**src/rtl/usb_phy_rx.sv**
```systemverilog
// USB full-speed receive byte engine: NRZI decode, SYNC, unstuff, framing.
// Optional: USB_PHY_RX_STUFF_CHECK_EN flags a stuff bit decoded as 1.
module usb_phy_rx (
  input  logic       clk,
  input  logic       rst_n,
  input  logic       rx_bit_strobe,
  input  logic       rx_dp,
  input  logic       rx_dm,
  output logic       rx_lp_valid,
  input  logic       rx_lp_ready,
  output logic [7:0] rx_lp_data,
  output logic       rx_lp_sop,
  output logic       rx_lp_eop,
  output logic       rx_active,
  output logic       rx_err
);

  typedef enum logic [1:0] {
    S_IDLE, S_SYNC, S_DATA, S_EOPW
  } state_t;

  state_t     r_state, w_state_nx;
  logic       r_prev;
  logic [7:0] r_win;
  logic [2:0] r_ones, r_cnt;
  logic [7:0] r_byte, r_hold;
  logic       r_hold_full, r_first;
  logic       r_valid, r_sop, r_eop;
  logic [7:0] r_data;
  logic       r_active, r_err;

  logic       w_se0, w_j, w_k, w_bit;
  logic [7:0] w_win_nx, w_new_byte;
  logic       w_emit, w_eop, w_err;
  logic       w_sync_hit, w_take, w_done, w_stuff;
  logic       w_pend, w_load, w_ovf;

  // dp1/dm1 is folded into J
  assign w_se0      = ~rx_dp & ~rx_dm;
  assign w_j        = rx_dp;
  assign w_k        = ~rx_dp & rx_dm;
  assign w_bit      = (w_j == r_prev);
  assign w_win_nx   = {r_win[6:0], w_bit};
  assign w_new_byte = {w_bit, r_byte[7:1]};

  assign w_pend = r_valid & ~rx_lp_ready;
  assign w_load = w_emit & ~w_pend;
  assign w_ovf  = w_emit & w_pend;

  always_comb begin
    w_state_nx = r_state;
    w_emit     = 1'b0;
    w_eop      = 1'b0;
    w_err      = 1'b0;
    w_sync_hit = 1'b0;
    w_take     = 1'b0;
    w_done     = 1'b0;
    w_stuff    = 1'b0;
    if (rx_bit_strobe) begin
      unique case (r_state)
        S_IDLE: begin
          if (w_k) w_state_nx = S_SYNC;
        end
        S_SYNC: begin
          if (w_se0) begin
            w_state_nx = S_EOPW;
          end else if (w_win_nx == 8'h01) begin
            w_state_nx = S_DATA;
            w_sync_hit = 1'b1;
          end
        end
        S_DATA: begin
          if (w_se0) begin
            w_state_nx = S_EOPW;
            w_emit     = r_hold_full;
            w_eop      = 1'b1;
            w_err      = (r_cnt != 3'd0);
          end else if (r_ones == 3'd6) begin
            w_stuff = 1'b1;
`ifdef USB_PHY_RX_STUFF_CHECK_EN
            if (w_bit) begin
              w_state_nx = S_EOPW;
              w_emit     = r_hold_full;
              w_eop      = 1'b1;
              w_err      = 1'b1;
            end
`endif
          end else begin
            w_take = 1'b1;
            if (r_cnt == 3'd7) begin
              w_done = 1'b1;
              w_emit = r_hold_full;
            end
          end
        end
        S_EOPW: begin
          if (w_j) w_state_nx = S_IDLE;
        end
        default: w_state_nx = S_IDLE;
      endcase
    end
  end

  always_ff @(posedge clk or negedge rst_n) begin
    if (!rst_n) r_state <= S_IDLE;
    else        r_state <= w_state_nx;
  end

  always_ff @(posedge clk or negedge rst_n) begin
    if (!rst_n) begin
      r_prev      <= 1'b1;
      r_win       <= 8'hFF;
      r_ones      <= 3'd0;
      r_cnt       <= 3'd0;
      r_byte      <= 8'h00;
      r_hold      <= 8'h00;
      r_hold_full <= 1'b0;
      r_first     <= 1'b0;
      r_active    <= 1'b0;
      r_err       <= 1'b0;
      r_valid     <= 1'b0;
      r_data      <= 8'h00;
      r_sop       <= 1'b0;
      r_eop       <= 1'b0;
    end else begin
      r_err <= w_err | w_ovf;
      if (rx_bit_strobe & ~w_se0) r_prev <= w_j;
      // window starts all-ones so only a full SYNC can match
      if (r_state == S_IDLE)
        r_win <= (rx_bit_strobe & w_k) ? 8'hFE : 8'hFF;
      else if (r_state == S_SYNC && rx_bit_strobe && !w_se0)
        r_win <= w_win_nx;
      if (w_sync_hit) begin
        r_ones      <= 3'd1;
        r_cnt       <= 3'd0;
        r_first     <= 1'b1;
        r_active    <= 1'b1;
        r_hold_full <= 1'b0;
      end
      if (w_stuff) r_ones <= 3'd0;
      if (w_take) begin
        r_ones <= w_bit ? r_ones + 3'd1 : 3'd0;
        r_byte <= w_new_byte;
        r_cnt  <= r_cnt + 3'd1;
      end
      if (w_done) begin
        r_hold      <= w_new_byte;
        r_hold_full <= 1'b1;
      end
      if (w_emit) r_first <= 1'b0;
      if (r_state == S_DATA && w_state_nx == S_EOPW)
        r_hold_full <= 1'b0;
      if (r_state == S_EOPW && w_state_nx == S_IDLE) begin
        r_active    <= 1'b0;
        r_hold_full <= 1'b0;
        r_first     <= 1'b0;
        r_cnt       <= 3'd0;
        r_ones      <= 3'd0;
        r_byte      <= 8'h00;
      end
      if (w_load) begin
        r_valid <= 1'b1;
        r_data  <= r_hold;
        r_sop   <= r_first;
        r_eop   <= w_eop;
      end else if (r_valid & rx_lp_ready) begin
        r_valid <= 1'b0;
        r_sop   <= 1'b0;
        r_eop   <= 1'b0;
      end
    end
  end

  assign rx_lp_valid = r_valid;
  assign rx_lp_data  = r_data;
  assign rx_lp_sop   = r_sop;
  assign rx_lp_eop   = r_eop;
  assign rx_active   = r_active;
  assign rx_err      = r_err;

endmodule

```
**config.mk**
```make
export PLATFORM = asap7
export DESIGN_NAME = usb_phy_rx
export DESIGN_NICKNAME = d
export VERILOG_FILES = /design/src/rtl/usb_phy_rx.sv
export SDC_FILE = /design/constraint.sdc
export NUM_CORES = 1
export LEC_CHECK = 0
export ABC_AREA = 1
export BUFFER_PORTS_ARGS = -buffer_cell BUFx4_ASAP7_75t_R
export CAP_MARGIN = 30
export CORE_ASPECT_RATIO = 1.1
export CORE_MARGIN = 3
export CORE_UTILIZATION = 50
export CORNER = TC
export CTS_BUF_LIST = BUFx2_ASAP7_75t_R
export CTS_CLUSTER_SIZE = 20
export DETAILED_ROUTE_END_ITERATION = 10
export PLACE_DENSITY_LB_ADDON = 0.1
export SLEW_MARGIN = 20
export SYNTH_ARGS = -nofsm -noshare
export SYNTH_HDL_FRONTEND = slang
export SYNTH_SLANG_ARGS = --single-unit
```
**constraint.sdc**
```tcl
# times in ps, capacitances in fF
create_clock -name clk -period 270 [get_ports clk]
set_clock_uncertainty 15 [all_clocks]
set_input_delay 54 -clock clk [delete_from_list [all_inputs] [get_ports clk]]
set_output_delay 54 -clock clk [all_outputs]
set_load 3 [all_outputs]
```
==> impl_metrics.xml, run 1 <==
<?xml version="1.0" encoding="UTF-8"?>
<metrics>
  <group name="final_layout">
    <metric name="finalCoreUtilization" unit="%">64.5</metric>
    <metric name="ant_diodes" unit="">0</metric>
    <metric name="layout.cells.most_common_list" unit="">DFFASRHQNx1_ASAP7_75t_R (46), TIEHIx1_ASAP7_75t_R (46), INVx1_ASAP7_75t_R (44)</metric>
    <metric name="nNetsFinal" unit="">358</metric>
    <metric name="area_growth" unit="%">22.5</metric>
    <metric name="final_layout_size_suffix_gt1_share" unit="%">22.7</metric>
    <metric name="stdcell_count" unit="">417</metric>
    <metric name="fillCellCount" unit="">397</metric>
  </group>
  <group name="sta">
    <metric name="finalMaxSlewViolations" unit="">0</metric>
    <metric name="finalWorstPathRequiredPeriod" unit="ps">262</metric>
    <metric name="fin_ws" unit="ps">8.22</metric>
    <metric name="slew_headroom" unit="%">61.6</metric>
    <metric name="finalSetupViolations" unit="">0</metric>
    <metric name="timing_limited_maximum_frequency" unit="MHz">3820</metric>
    <metric name="setup_total_negative_slack" unit="ps">0</metric>
    <metric name="tightest_slew" unit="ps">123</metric>
    <metric name="final_cycle_share" unit="%">97.0</metric>
    <metric name="hold_vio_cnt_final" unit="">0</metric>
  </group>
  <group name="floorplan">
    <metric name="row_count" unit="">32</metric>
    <metric name="die_w" unit="um">14.2</metric>
    <metric name="ioPinCount" unit="">19</metric>
    <metric name="die_h" unit="um">15.0</metric>
    <metric name="dieArea" unit="um2">214</metric>
    <metric name="start_util" unit="%">52.6</metric>
    <metric name="core-area" unit="um2">70.5</metric>
  </group>
  <group name="route">
    <metric name="total_wirelength_of_the_detailed_routed_design" unit="um">582</metric>
    <metric name="routedWlPerCell" unit="um">1.40</metric>
    <metric name="viasPerCell" unit="">5.44</metric>
    <metric name="drt_iter0_markers" unit="">26</metric>
    <metric name="routed-via-count" unit="">2269</metric>
    <metric name="routed_length_on_m2" unit="um">266</metric>
    <metric name="m3RoutedLength" unit="um">272</metric>
    <metric name="wl_m4" unit="um">25</metric>
    <metric name="antenna_violating_nets_post_route" unit="">0</metric>
    <metric name="post-route-drc-count" unit="">0</metric>
    <metric name="dr.pass1.iters" unit="">3</metric>
    <metric name="maxUsedRoutingLayer" unit="">M5</metric>
  </group>
  <group name="yosys">
    <metric name="number_of_standard_cells_after_synthesis" unit="">258</metric>
    <metric name="ys_ff_latch" unit="">46</metric>
    <metric name="post_synthesis_sequential_area_ratio" unit="%">47.0</metric>
    <metric name="synth-warning-count" unit="">1</metric>
    <metric name="netlist_area_before_placement" unit="um2">37.1</metric>
    <metric name="post_synth_num_cell_types" unit="">30</metric>
    <metric name="post_synth.cell_area_avg" unit="um2">0.144</metric>
  </group>
  <group name="critical_path">
    <metric name="setup.worst_path.start_class" unit="">flip-flop</metric>
    <metric name="critPathCaptureType" unit="">flip-flop</metric>
    <metric name="worst_ep_required_time" unit="ps">295</metric>
    <metric name="data_arrival_time_of_the_critical_path" unit="ps">287</metric>
    <metric name="worstSetupPathType" unit="">reg -&gt; reg</metric>
    <metric name="timing.critical_path.fanout_max" unit="">8</metric>
  </group>
  <group name="run_status">
    <metric name="outcome" unit="">complete, no violations</metric>
  </group>
  <group name="placement">
    <metric name="hpwl_reported_at_the_end_of_detailed_placement" unit="um">464</metric>
    <metric name="place_inst" unit="">403</metric>
    <metric name="place.port_buffers" unit="">18</metric>
    <metric name="finalWeightedCongestion" unit="">0.542</metric>
    <metric name="post-place-ws" unit="ps">-7.07</metric>
  </group>
  <group name="clock_network">
    <metric name="h-tree-depth" unit="">2</metric>
    <metric name="max-clock-path-buffers" unit="">2</metric>
    <metric name="cts_clock_pin_slew_for_the_worst_setup_and_hold_paths" unit="ps">42</metric>
    <metric name="cts.root.buffer_cell" unit="">BUFx2_ASAP7_75t_R</metric>
    <metric name="tritoncts" unit="">done</metric>
    <metric name="clock_latency" unit="ps">57</metric>
    <metric name="clock_sinks" unit="">46</metric>
    <metric name="numCtsBuffers" unit="">5</metric>
  </group>
  <group name="global_routing">
    <metric name="grt_util_all_layers" unit="%">3.50</metric>
    <metric name="globalRoute.totalOverflow" unit="">0</metric>
    <metric name="first_global_vias" unit="">2176</metric>
    <metric name="grt_start_max_net_pins" unit="">47</metric>
    <metric name="grt_pass1_wl" unit="mm">1.00</metric>
  </group>
  <group name="power">
    <metric name="total_leakage_power" unit="nW">32.8</metric>
    <metric name="power_density" unit="mW/mm2">16300</metric>
    <metric name="vdd.ir_drop.worst" unit="V">0.00333</metric>
    <metric name="totalPowerFinal" unit="mW">0.739</metric>
  </group>
  <group name="worst_hold_path">
    <metric name="min_path_type" unit="">in -&gt; reg</metric>
  </group>
  <group name="run">
    <metric name="max_cap_violations" unit="">0</metric>
  </group>
</metrics>
## metrics by stage
stage | hold slack [ps] | cell area, um2
after global placement | 41.3 | 44.1
after CTS | 6.80 | 45.0
after detailed placement | 41.7 | 44.1
after global routing | 6.02 | 45.4
after floorplan | 12.3 | 39.0
final | 9.01 | 45.4
## power by group
part | internal [mW] | total [mW] | switching, mW
Sequential | 0.269 | 0.323 | 0.0542
Combinational | 0.143 | 0.324 | 0.181
Clock | 0.0260 | 0.0918 | 0.0658
Total | 0.438 | 0.739 | 0.301
## per-layer routing
metal,up-vias,track usage (%)
M4,14,1.20
M7,-,0
M6,0,0
M2,1255,8.17
M1,943,-
M3,57,6.59
M5,0,1.06
## sequential cells by signal, indices dropped and copies added (netlist names), 2 cells and up
| signal | flops |
|---|---|
| r_byte | 7 |
| r_hold | 8 |
| r_win | 7 |
| r_cnt | 3 |
| r_ones | 3 |
| r_state | 2 |
| rx_lp_data | 8 |
## layout make-up
class                   instances  area [um2]  share of cell area [%]
flip-flops and latches         46        17.4                    38.4
multi-input cells             155        16.6                    36.6
repair buffers                 50        4.68                    10.3
inverters                      48        2.20                    4.85
tie cells                      46        2.01                    4.43
well taps                      64        1.87                    4.11
clock buffers                   6       0.437                   0.963
clock inverters                 2       0.160                   0.353
## cells by family after synthesis
family / share of synthesized area, %
AO/OA/AOI/OAI: 17.3
flip-flops: 47.0
buffers and inverters: 8.73
XOR/XNOR: 0.865
AND/OR/NAND/NOR: 26.0
other: 0.118
## Yosys cell counts, drive strengths merged
cell type | instances | area [um2]
AO22 | 2 | 0.277
NOR3 | 2 | 0.452
XOR2 | 1 | 0.160
AOI21 | 8 | 0.933
AND2 | 3 | 0.262
AND3 | 2 | 0.175
NOR2 | 15 | 1.37
TIEHI | 1 | 0.0437
BUF | 9 | 1.04
DFFASRHQN | 46 | 17.4
AO21 | 16 | 1.40
NAND2 | 50 | 4.72
XNOR2 | 1 | 0.160
NAND3 | 10 | 1.60
AOI211 | 1 | 0.175
OR2 | 1 | 0.0875
INV | 48 | 2.20
OAI21 | 31 | 3.62
OR3 | 11 | 0.962
## repair_timing
item / in CTS / in global routing
hold endpoints to repair: 23 / 0
resized for setup: 0 / 6
hold buffers: 1 / 0
pin swaps: 1 / 1
cloned: 1 / 0
setup buffers: 2 / 2
endpoints found under the setup margin: 16 / 26
## final timing paths
check | from | to | slack, ps | cells past startpoint
worst max-delay path | r_state[0] | rx_lp_data[7] | 8 | 7
worst min-delay path | rx_lp_ready | rx_lp_sop | 9 | 4
worst max register to register | r_state[0] | rx_lp_data[7] | 8 | 7
worst min register to register | r_hold[6] | rx_lp_data[6] | 32 | 1
max in group asynchronous | rst_n | r_win[1] | 172 | 2
min in group asynchronous | rst_n | r_cnt[0] | 9 | 2
## critical path, cell delays in order, from the launching register on
cell,delay (ps)
DFFASRHQNx1_ASAP7_75t_R,82
NAND2x2_ASAP7_75t_R,33
INVx3_ASAP7_75t_R,18
NAND2x2_ASAP7_75t_R,15
AOI21x1_ASAP7_75t_R,18
NAND2x2_ASAP7_75t_R,33
NAND2x1_ASAP7_75t_R,17
NAND2x1_ASAP7_75t_R,13
(Power assumes the default switching activity.)
==> run 2: changes to the inputs <==
Settings changed: PLACE_DENSITY set to 0.72, PLACE_DENSITY_LB_ADDON 0.1 to not set.
==> impl_metrics.xml, run 2 (synthesis results as in run 1) <==
<?xml version="1.0" encoding="UTF-8"?>
<metrics>
  <group name="run_status">
    <metric name="outcome" unit="">complete, no violations</metric>
  </group>
  <group name="final_layout">
    <metric name="nNetsFinal" unit="">363</metric>
    <metric name="ant_diodes" unit="">0</metric>
    <metric name="area_growth" unit="%">24.0</metric>
    <metric name="fillCellCount" unit="">399</metric>
    <metric name="final_layout_size_suffix_gt1_share" unit="%">23.7</metric>
    <metric name="combined_area_of_the_multi_input_logic_cells" unit="um2">16.6</metric>
    <metric name="layout.cells.most_common_list" unit="">DFFASRHQNx1_ASAP7_75t_R (46), TIEHIx1_ASAP7_75t_R (46), INVx1_ASAP7_75t_R (43), NAND2x1_ASAP7_75t_R (43), BUFx3_ASAP7_75t_R (32)</metric>
    <metric name="seqCellArea" unit="um2">17.4</metric>
    <metric name="finalCoreUtilization" unit="%">65.3</metric>
  </group>
  <group name="sta">
    <metric name="final_cycle_share" unit="%">99.0</metric>
    <metric name="slew_headroom" unit="%">64.1</metric>
    <metric name="hold_vio_cnt_final" unit="">0</metric>
    <metric name="finalWorstPathRequiredPeriod" unit="ps">267</metric>
    <metric name="tightest_slew" unit="ps">115</metric>
    <metric name="fin_hold_ws" unit="ps">7.96</metric>
    <metric name="grt_setup_unrepaired" unit="">yes</metric>
    <metric name="fin_ws" unit="ps">2.77</metric>
    <metric name="finalSetupViolations" unit="">0</metric>
    <metric name="setup_total_negative_slack" unit="ps">0</metric>
    <metric name="timing_limited_maximum_frequency" unit="MHz">3740</metric>
    <metric name="finalMaxSlewViolations" unit="">0</metric>
  </group>
  <group name="critical_path">
    <metric name="worst_ep_required_time" unit="ps">293</metric>
    <metric name="critPathCaptureType" unit="">flip-flop</metric>
    <metric name="timing.critical_path.cells" unit="">NAND2x2, NOR2x2, NAND2x2, INVx4, NAND2x2, NAND2x1, OAI21x1</metric>
    <metric name="critical_path.top_delay_family" unit="">simple AND/OR/NAND/NOR gates</metric>
    <metric name="crit_path_frequent_cell" unit="">NAND2x2_ASAP7_75t_R</metric>
    <metric name="timing.critical_path.fanout_max" unit="">6</metric>
    <metric name="setup.worst_path.start_class" unit="">flip-flop</metric>
    <metric name="cp_num_buf_inv" unit="">1</metric>
    <metric name="data_arrival_time_of_the_critical_path" unit="ps">290</metric>
    <metric name="worstSetupPathType" unit="">reg -&gt; reg</metric>
    <metric name="timing.critical_path.slowest_stage_cell" unit="">DFFASRHQNx1_ASAP7_75t_R</metric>
    <metric name="cp_peak_stage_delay" unit="ps">88</metric>
    <metric name="setup.reg_to_reg.worst_slack" unit="ps">3</metric>
  </group>
  <group name="power">
    <metric name="cell_internal_pwr" unit="mW">0.445</metric>
    <metric name="total_leakage_power" unit="nW">34.1</metric>
    <metric name="switching_share" unit="%">40.8</metric>
    <metric name="vdd.ir_drop.worst" unit="V">0.00372</metric>
    <metric name="p_seq_share" unit="%">42.7</metric>
    <metric name="share_comb_of_total_power" unit="%">44.9</metric>
    <metric name="p_clk_share" unit="%">12.3</metric>
    <metric name="power_density" unit="mW/mm2">16400</metric>
    <metric name="total_switching_power" unit="mW">0.307</metric>
    <metric name="totalPowerFinal" unit="mW">0.752</metric>
  </group>
  <group name="floorplan">
    <metric name="dieArea" unit="um2">214</metric>
    <metric name="start_util" unit="%">52.6</metric>
    <metric name="die_h" unit="um">15.0</metric>
    <metric name="core-area" unit="um2">70.5</metric>
    <metric name="die_w" unit="um">14.2</metric>
    <metric name="ioPinCount" unit="">19</metric>
    <metric name="row_count" unit="">32</metric>
  </group>
  <group name="placement">
    <metric name="finalWeightedCongestion" unit="">0.538</metric>
    <metric name="place.port_buffers" unit="">18</metric>
    <metric name="hpwl_reported_at_the_end_of_detailed_placement" unit="um">467</metric>
    <metric name="post-place-ws" unit="ps">-1.99</metric>
  </group>
  <group name="global_routing">
    <metric name="first_global_vias" unit="">2261</metric>
    <metric name="globalRoute.totalOverflow" unit="">0</metric>
    <metric name="grt_util_all_layers" unit="%">3.57</metric>
    <metric name="grt_pass1_wl" unit="mm">1.04</metric>
    <metric name="grt_start_max_net_pins" unit="">47</metric>
  </group>
  <group name="route">
    <metric name="wl_m4" unit="um">39</metric>
    <metric name="routedWlPerCell" unit="um">1.38</metric>
    <metric name="dr.pass1.iters" unit="">2</metric>
    <metric name="routed-via-count" unit="">2319</metric>
    <metric name="drt_iter0_markers" unit="">44</metric>
    <metric name="post-route-drc-count" unit="">0</metric>
    <metric name="routed_length_on_m2" unit="um">233</metric>
    <metric name="viasPerCell" unit="">5.50</metric>
    <metric name="total_wirelength_of_the_detailed_routed_design" unit="um">582</metric>
    <metric name="m3RoutedLength" unit="um">290</metric>
    <metric name="antenna_violating_nets_post_route" unit="">0</metric>
  </group>
  <group name="clock_network">
    <metric name="clock_sinks" unit="">46</metric>
    <metric name="cts_clock_pin_slew_for_the_worst_setup_and_hold_paths" unit="ps">45</metric>
    <metric name="max-clock-path-buffers" unit="">2</metric>
    <metric name="tritoncts" unit="">done</metric>
    <metric name="h-tree-depth" unit="">2</metric>
    <metric name="numCtsBuffers" unit="">5</metric>
    <metric name="cts.root.buffer_cell" unit="">BUFx2_ASAP7_75t_R</metric>
    <metric name="clock_latency" unit="ps">57</metric>
  </group>
  <group name="run">
    <metric name="max_cap_violations" unit="">0</metric>
  </group>
  <group name="worst_hold_path">
    <metric name="min_path_type" unit="">in -&gt; reg</metric>
  </group>
</metrics>
## run 2: changes by cell type in the layout (fill, tap and decap cells not counted), sizes merged
| cell | delta |
|---|---|
| BUF | +4 |
| INV | +1 |
## run 2: final cells by class
class	count	share of cell area, %
inverter	48	4.85
tie	46	4.38
tap	64	4.06
clock inverter	3	0.539
clock buffer	5	0.793
multi-input combinational	155	36.0
sequential	46	37.9
timing repair buffer	55	11.4
## run 2: path summary, 6_finish.rpt
path                                  start            end  depth (start not counted)
worst max-delay path             r_state[0]      r_hold[5]                          7
worst min-delay path            rx_lp_ready      rx_lp_sop                          4
worst max register to register   r_state[0]      r_hold[5]                          7
worst min register to register    r_hold[6]  rx_lp_data[6]                          1
max in group asynchronous             rst_n       r_win[4]                          2
min in group asynchronous             rst_n       r_cnt[0]                          2
## run 2: worst reg2reg max path, stage delays in order (launching register included)
cell and delay (ps):
DFFASRHQNx1_ASAP7_75t_R 88, NAND2x2_ASAP7_75t_R 33, NOR2x2_ASAP7_75t_R 21, NAND2x2_ASAP7_75t_R 23, INVx4_ASAP7_75t_R 15, NAND2x2_ASAP7_75t_R 26, NAND2x1_ASAP7_75t_R 17, OAI21x1_ASAP7_75t_R 10
## run 2: stage by stage
| step | cells | instance area (um2) |
|---|---|---|
| 2_1_floorplan | 303 | 39.0 |
| 3_3_place_gp | 402 | 44.0 |
| 3_5_place_dp | 402 | 44.0 |
| 6_report | 422 | 46.0 |
| 4_1_cts | 413 | 45.0 |
| 5_1_grt | 422 | 46.0 |
## run 2: layer usage
layer  GRT usage, %  part of all wire [%]  up-vias
M7                0                     0        -
M6                0                     0        0
M5             1.06                   3.1        0
M4             1.14                   6.7       16
M3             6.97                    50       87
M2             8.17                    40     1263
M1                -                     -      953
## run 2: repair_timing
item	4_1_cts	5_1_grt
hold buffers	1	0
endpoints found under the hold margin	32	0
setup buffers	1	9
gates resized for setup	2	6
setup endpoints to repair	15	31
pin swaps	3	5
gates cloned	1	0
## run 2: power by group through the flow
stage / Combinational, mW / Sequential (mW) / Clock (mW)
2_1_floorplan: 0.244 / 0.325 / 0
3_3_place_gp: 0.316 / 0.329 / 0
3_5_place_dp: 0.318 / 0.330 / 0
4_1_cts: 0.324 / 0.323 / 0.0948
5_1_grt: 0.359 / 0.327 / 0.100
6_report: 0.338 / 0.321 / 0.0926
==> run 3: changes to the inputs <==
Settings changed: CORE_ASPECT_RATIO 1.1 to 1.25, CTS_BUF_LIST BUFx2_ASAP7_75t_R to BUFx4_ASAP7_75t_R.
==> impl_metrics.xml, run 3 (synthesis results as in run 1) <==
<?xml version="1.0" encoding="UTF-8"?>
<metrics>
  <group name="critical_path">
    <metric name="data_arrival_time_of_the_critical_path" unit="ps">289</metric>
    <metric name="timing.critical_path.cells" unit="">BUFx3, INVx2, NAND2x2, NOR2x1, BUFx6f, AOI21x1, BUFx3, AOI21x1</metric>
    <metric name="cp_num_buf_inv" unit="">4</metric>
    <metric name="crit_start" unit="">r_state[0]</metric>
    <metric name="critical_path.reg2reg.endpoint" unit="">r_ones[0]</metric>
    <metric name="critPathCaptureType" unit="">flip-flop</metric>
    <metric name="critical_path.top_delay_family" unit="">buffers and inverters</metric>
    <metric name="cp_peak_stage_delay" unit="ps">75</metric>
    <metric name="worstRegToRegCells" unit="">8</metric>
    <metric name="setup.reg_to_reg.worst_slack" unit="ps">6</metric>
    <metric name="timing.critical_path.slowest_stage_cell" unit="">DFFASRHQNx1_ASAP7_75t_R</metric>
    <metric name="timing.critical_path.fanout_max" unit="">5</metric>
    <metric name="setup.worst_path.start_class" unit="">flip-flop</metric>
    <metric name="worst_ep_required_time" unit="ps">296</metric>
    <metric name="reg2reg_from" unit="">r_state[0]</metric>
    <metric name="worstSetupPathType" unit="">reg -&gt; reg</metric>
  </group>
  <group name="placement">
    <metric name="hpwl_reported_at_the_end_of_detailed_placement" unit="um">463</metric>
    <metric name="place.port_buffers" unit="">18</metric>
    <metric name="placed_cell_area" unit="um2">44.4</metric>
    <metric name="finalWeightedCongestion" unit="">0.567</metric>
  </group>
  <group name="sta">
    <metric name="hold_vio_cnt_final" unit="">0</metric>
    <metric name="finalSetupViolations" unit="">0</metric>
    <metric name="tightest_slew" unit="ps">142</metric>
    <metric name="finalMaxSlewViolations" unit="">0</metric>
    <metric name="timing_limited_maximum_frequency" unit="MHz">3790</metric>
    <metric name="setup_total_negative_slack" unit="ps">0</metric>
    <metric name="finalWorstPathRequiredPeriod" unit="ps">264</metric>
    <metric name="slew_headroom" unit="%">55.6</metric>
    <metric name="final_cycle_share" unit="%">97.6</metric>
    <metric name="grt_setup_unrepaired" unit="">yes</metric>
  </group>
  <group name="floorplan">
    <metric name="row_count" unit="">34</metric>
    <metric name="start_util" unit="%">52.7</metric>
    <metric name="die_h" unit="um">15.6</metric>
    <metric name="die_w" unit="um">13.7</metric>
    <metric name="core-area" unit="um2">70.4</metric>
    <metric name="dieArea" unit="um2">214</metric>
    <metric name="ioPinCount" unit="">19</metric>
  </group>
  <group name="route">
    <metric name="total_wirelength_of_the_detailed_routed_design" unit="um">581</metric>
    <metric name="viasPerCell" unit="">5.39</metric>
    <metric name="post-route-drc-count" unit="">0</metric>
    <metric name="antenna_violating_nets_post_route" unit="">0</metric>
    <metric name="drt_iter0_markers" unit="">44</metric>
    <metric name="dr.pass1.iters" unit="">4</metric>
    <metric name="routed-via-count" unit="">2268</metric>
    <metric name="routedWlPerCell" unit="um">1.38</metric>
  </group>
  <group name="clock_network">
    <metric name="cts.root.buffer_cell" unit="">BUFx4_ASAP7_75t_R</metric>
    <metric name="clock_sinks" unit="">46</metric>
    <metric name="h-tree-depth" unit="">2</metric>
    <metric name="clock_latency" unit="ps">58</metric>
    <metric name="cts_clock_pin_slew_for_the_worst_setup_and_hold_paths" unit="ps">28</metric>
    <metric name="numCtsBuffers" unit="">5</metric>
    <metric name="tritoncts" unit="">done</metric>
    <metric name="max-clock-path-buffers" unit="">2</metric>
  </group>
  <group name="worst_hold_path">
    <metric name="min_path_type" unit="">in -&gt; async</metric>
  </group>
  <group name="final_layout">
    <metric name="ant_diodes" unit="">0</metric>
    <metric name="final_layout_size_suffix_gt1_share" unit="%">23.5</metric>
    <metric name="layout.cells.most_common_list" unit="">DFFASRHQNx1_ASAP7_75t_R (46), TIEHIx1_ASAP7_75t_R (46), INVx1_ASAP7_75t_R (42)</metric>
    <metric name="layout.cell_area.non_filler" unit="um2">45.9</metric>
    <metric name="finalCoreUtilization" unit="%">65.1</metric>
    <metric name="nNetsFinal" unit="">358</metric>
    <metric name="fillCellCount" unit="">417</metric>
    <metric name="area_growth" unit="%">23.7</metric>
  </group>
  <group name="power">
    <metric name="cell_internal_pwr" unit="mW">0.455</metric>
    <metric name="vdd.ir_drop.worst" unit="V">0.00408</metric>
    <metric name="share_comb_of_total_power" unit="%">43.4</metric>
    <metric name="p_clk_share" unit="%">14.2</metric>
    <metric name="total_leakage_power" unit="nW">33.6</metric>
    <metric name="total_switching_power" unit="mW">0.307</metric>
    <metric name="power_density" unit="mW/mm2">16600</metric>
    <metric name="switching_share" unit="%">40.3</metric>
    <metric name="p_seq_share" unit="%">42.4</metric>
  </group>
  <group name="global_routing">
    <metric name="grt_util_all_layers" unit="%">3.52</metric>
    <metric name="grt_start_max_net_pins" unit="">47</metric>
    <metric name="first_global_vias" unit="">2229</metric>
    <metric name="grt_pass1_wl" unit="mm">1.02</metric>
    <metric name="globalRoute.totalOverflow" unit="">0</metric>
  </group>
  <group name="run">
    <metric name="max_cap_violations" unit="">0</metric>
  </group>
  <group name="run_status">
    <metric name="outcome" unit="">complete, no violations</metric>
  </group>
</metrics>
[run 3: metrics by stage]
step                hold slack [ps]  std cells  setup slack (ps)  power [mW]
detailed placement             41.7        408             -9.79       0.652
floorplan                      12.3        303             -2.58       0.569
CTS                            11.1        417              4.71       0.757
global placement               41.1        408             -8.82       0.648
global route                   9.50        421             -4.58       0.796
finish                         4.64        421              6.47       0.762
[run 3: power by group through the flow]
stage	registers, mW	logic, mW	clock network [mW]
floorplan	0.325	0.244	0
global placement	0.328	0.319	0
detailed placement	0.330	0.322	0
CTS	0.324	0.323	0.110
global route	0.329	0.352	0.115
finish	0.323	0.331	0.108
[run 3: worst max path at each step]
stage | to | slack (ps) | depth (start not counted)
5_1_grt | r_hold[4] | -5 | 8
2_1_floorplan | r_hold[7] | -3 | 9
4_1_cts | rx_lp_data[3] | 5 | 8
3_5_place_dp | r_hold[1] | -10 | 8
6_report | r_ones[0] | 6 | 8
3_3_place_gp | r_hold[4] | -9 | 8
[run 3: final cells by class]
| type | count | area, um2 | area share, % |
|---|---|---|---|
| well taps | 68 | 1.98 | 4.32 |
| tie cells | 46 | 2.01 | 4.39 |
| repair buffers | 51 | 4.90 | 10.7 |
| multi-input cells | 154 | 16.5 | 36.1 |
| clock inverters | 3 | 0.248 | 0.541 |
| inverters | 48 | 2.23 | 4.86 |
| clock buffers | 5 | 0.510 | 1.11 |
| flip-flops and latches | 46 | 17.4 | 38.0 |
[run 3: timing repair]
action	CTS	global route
setup endpoints to repair	0	19
setup buffers	0	3
resized for setup	0	6
hold buffers	1	0
endpoints found under the hold margin	1	0
[run 3: per-layer routing]
metal  GRT usage (%)  vias up  routed length [um]
M7                 0        -                   0
M6                 0        0                   0
M5              1.22        0                  19
M4              1.08       15                  28
M3              7.07       60                 289
M2              7.70     1251                 244
M1                 -      942                   -
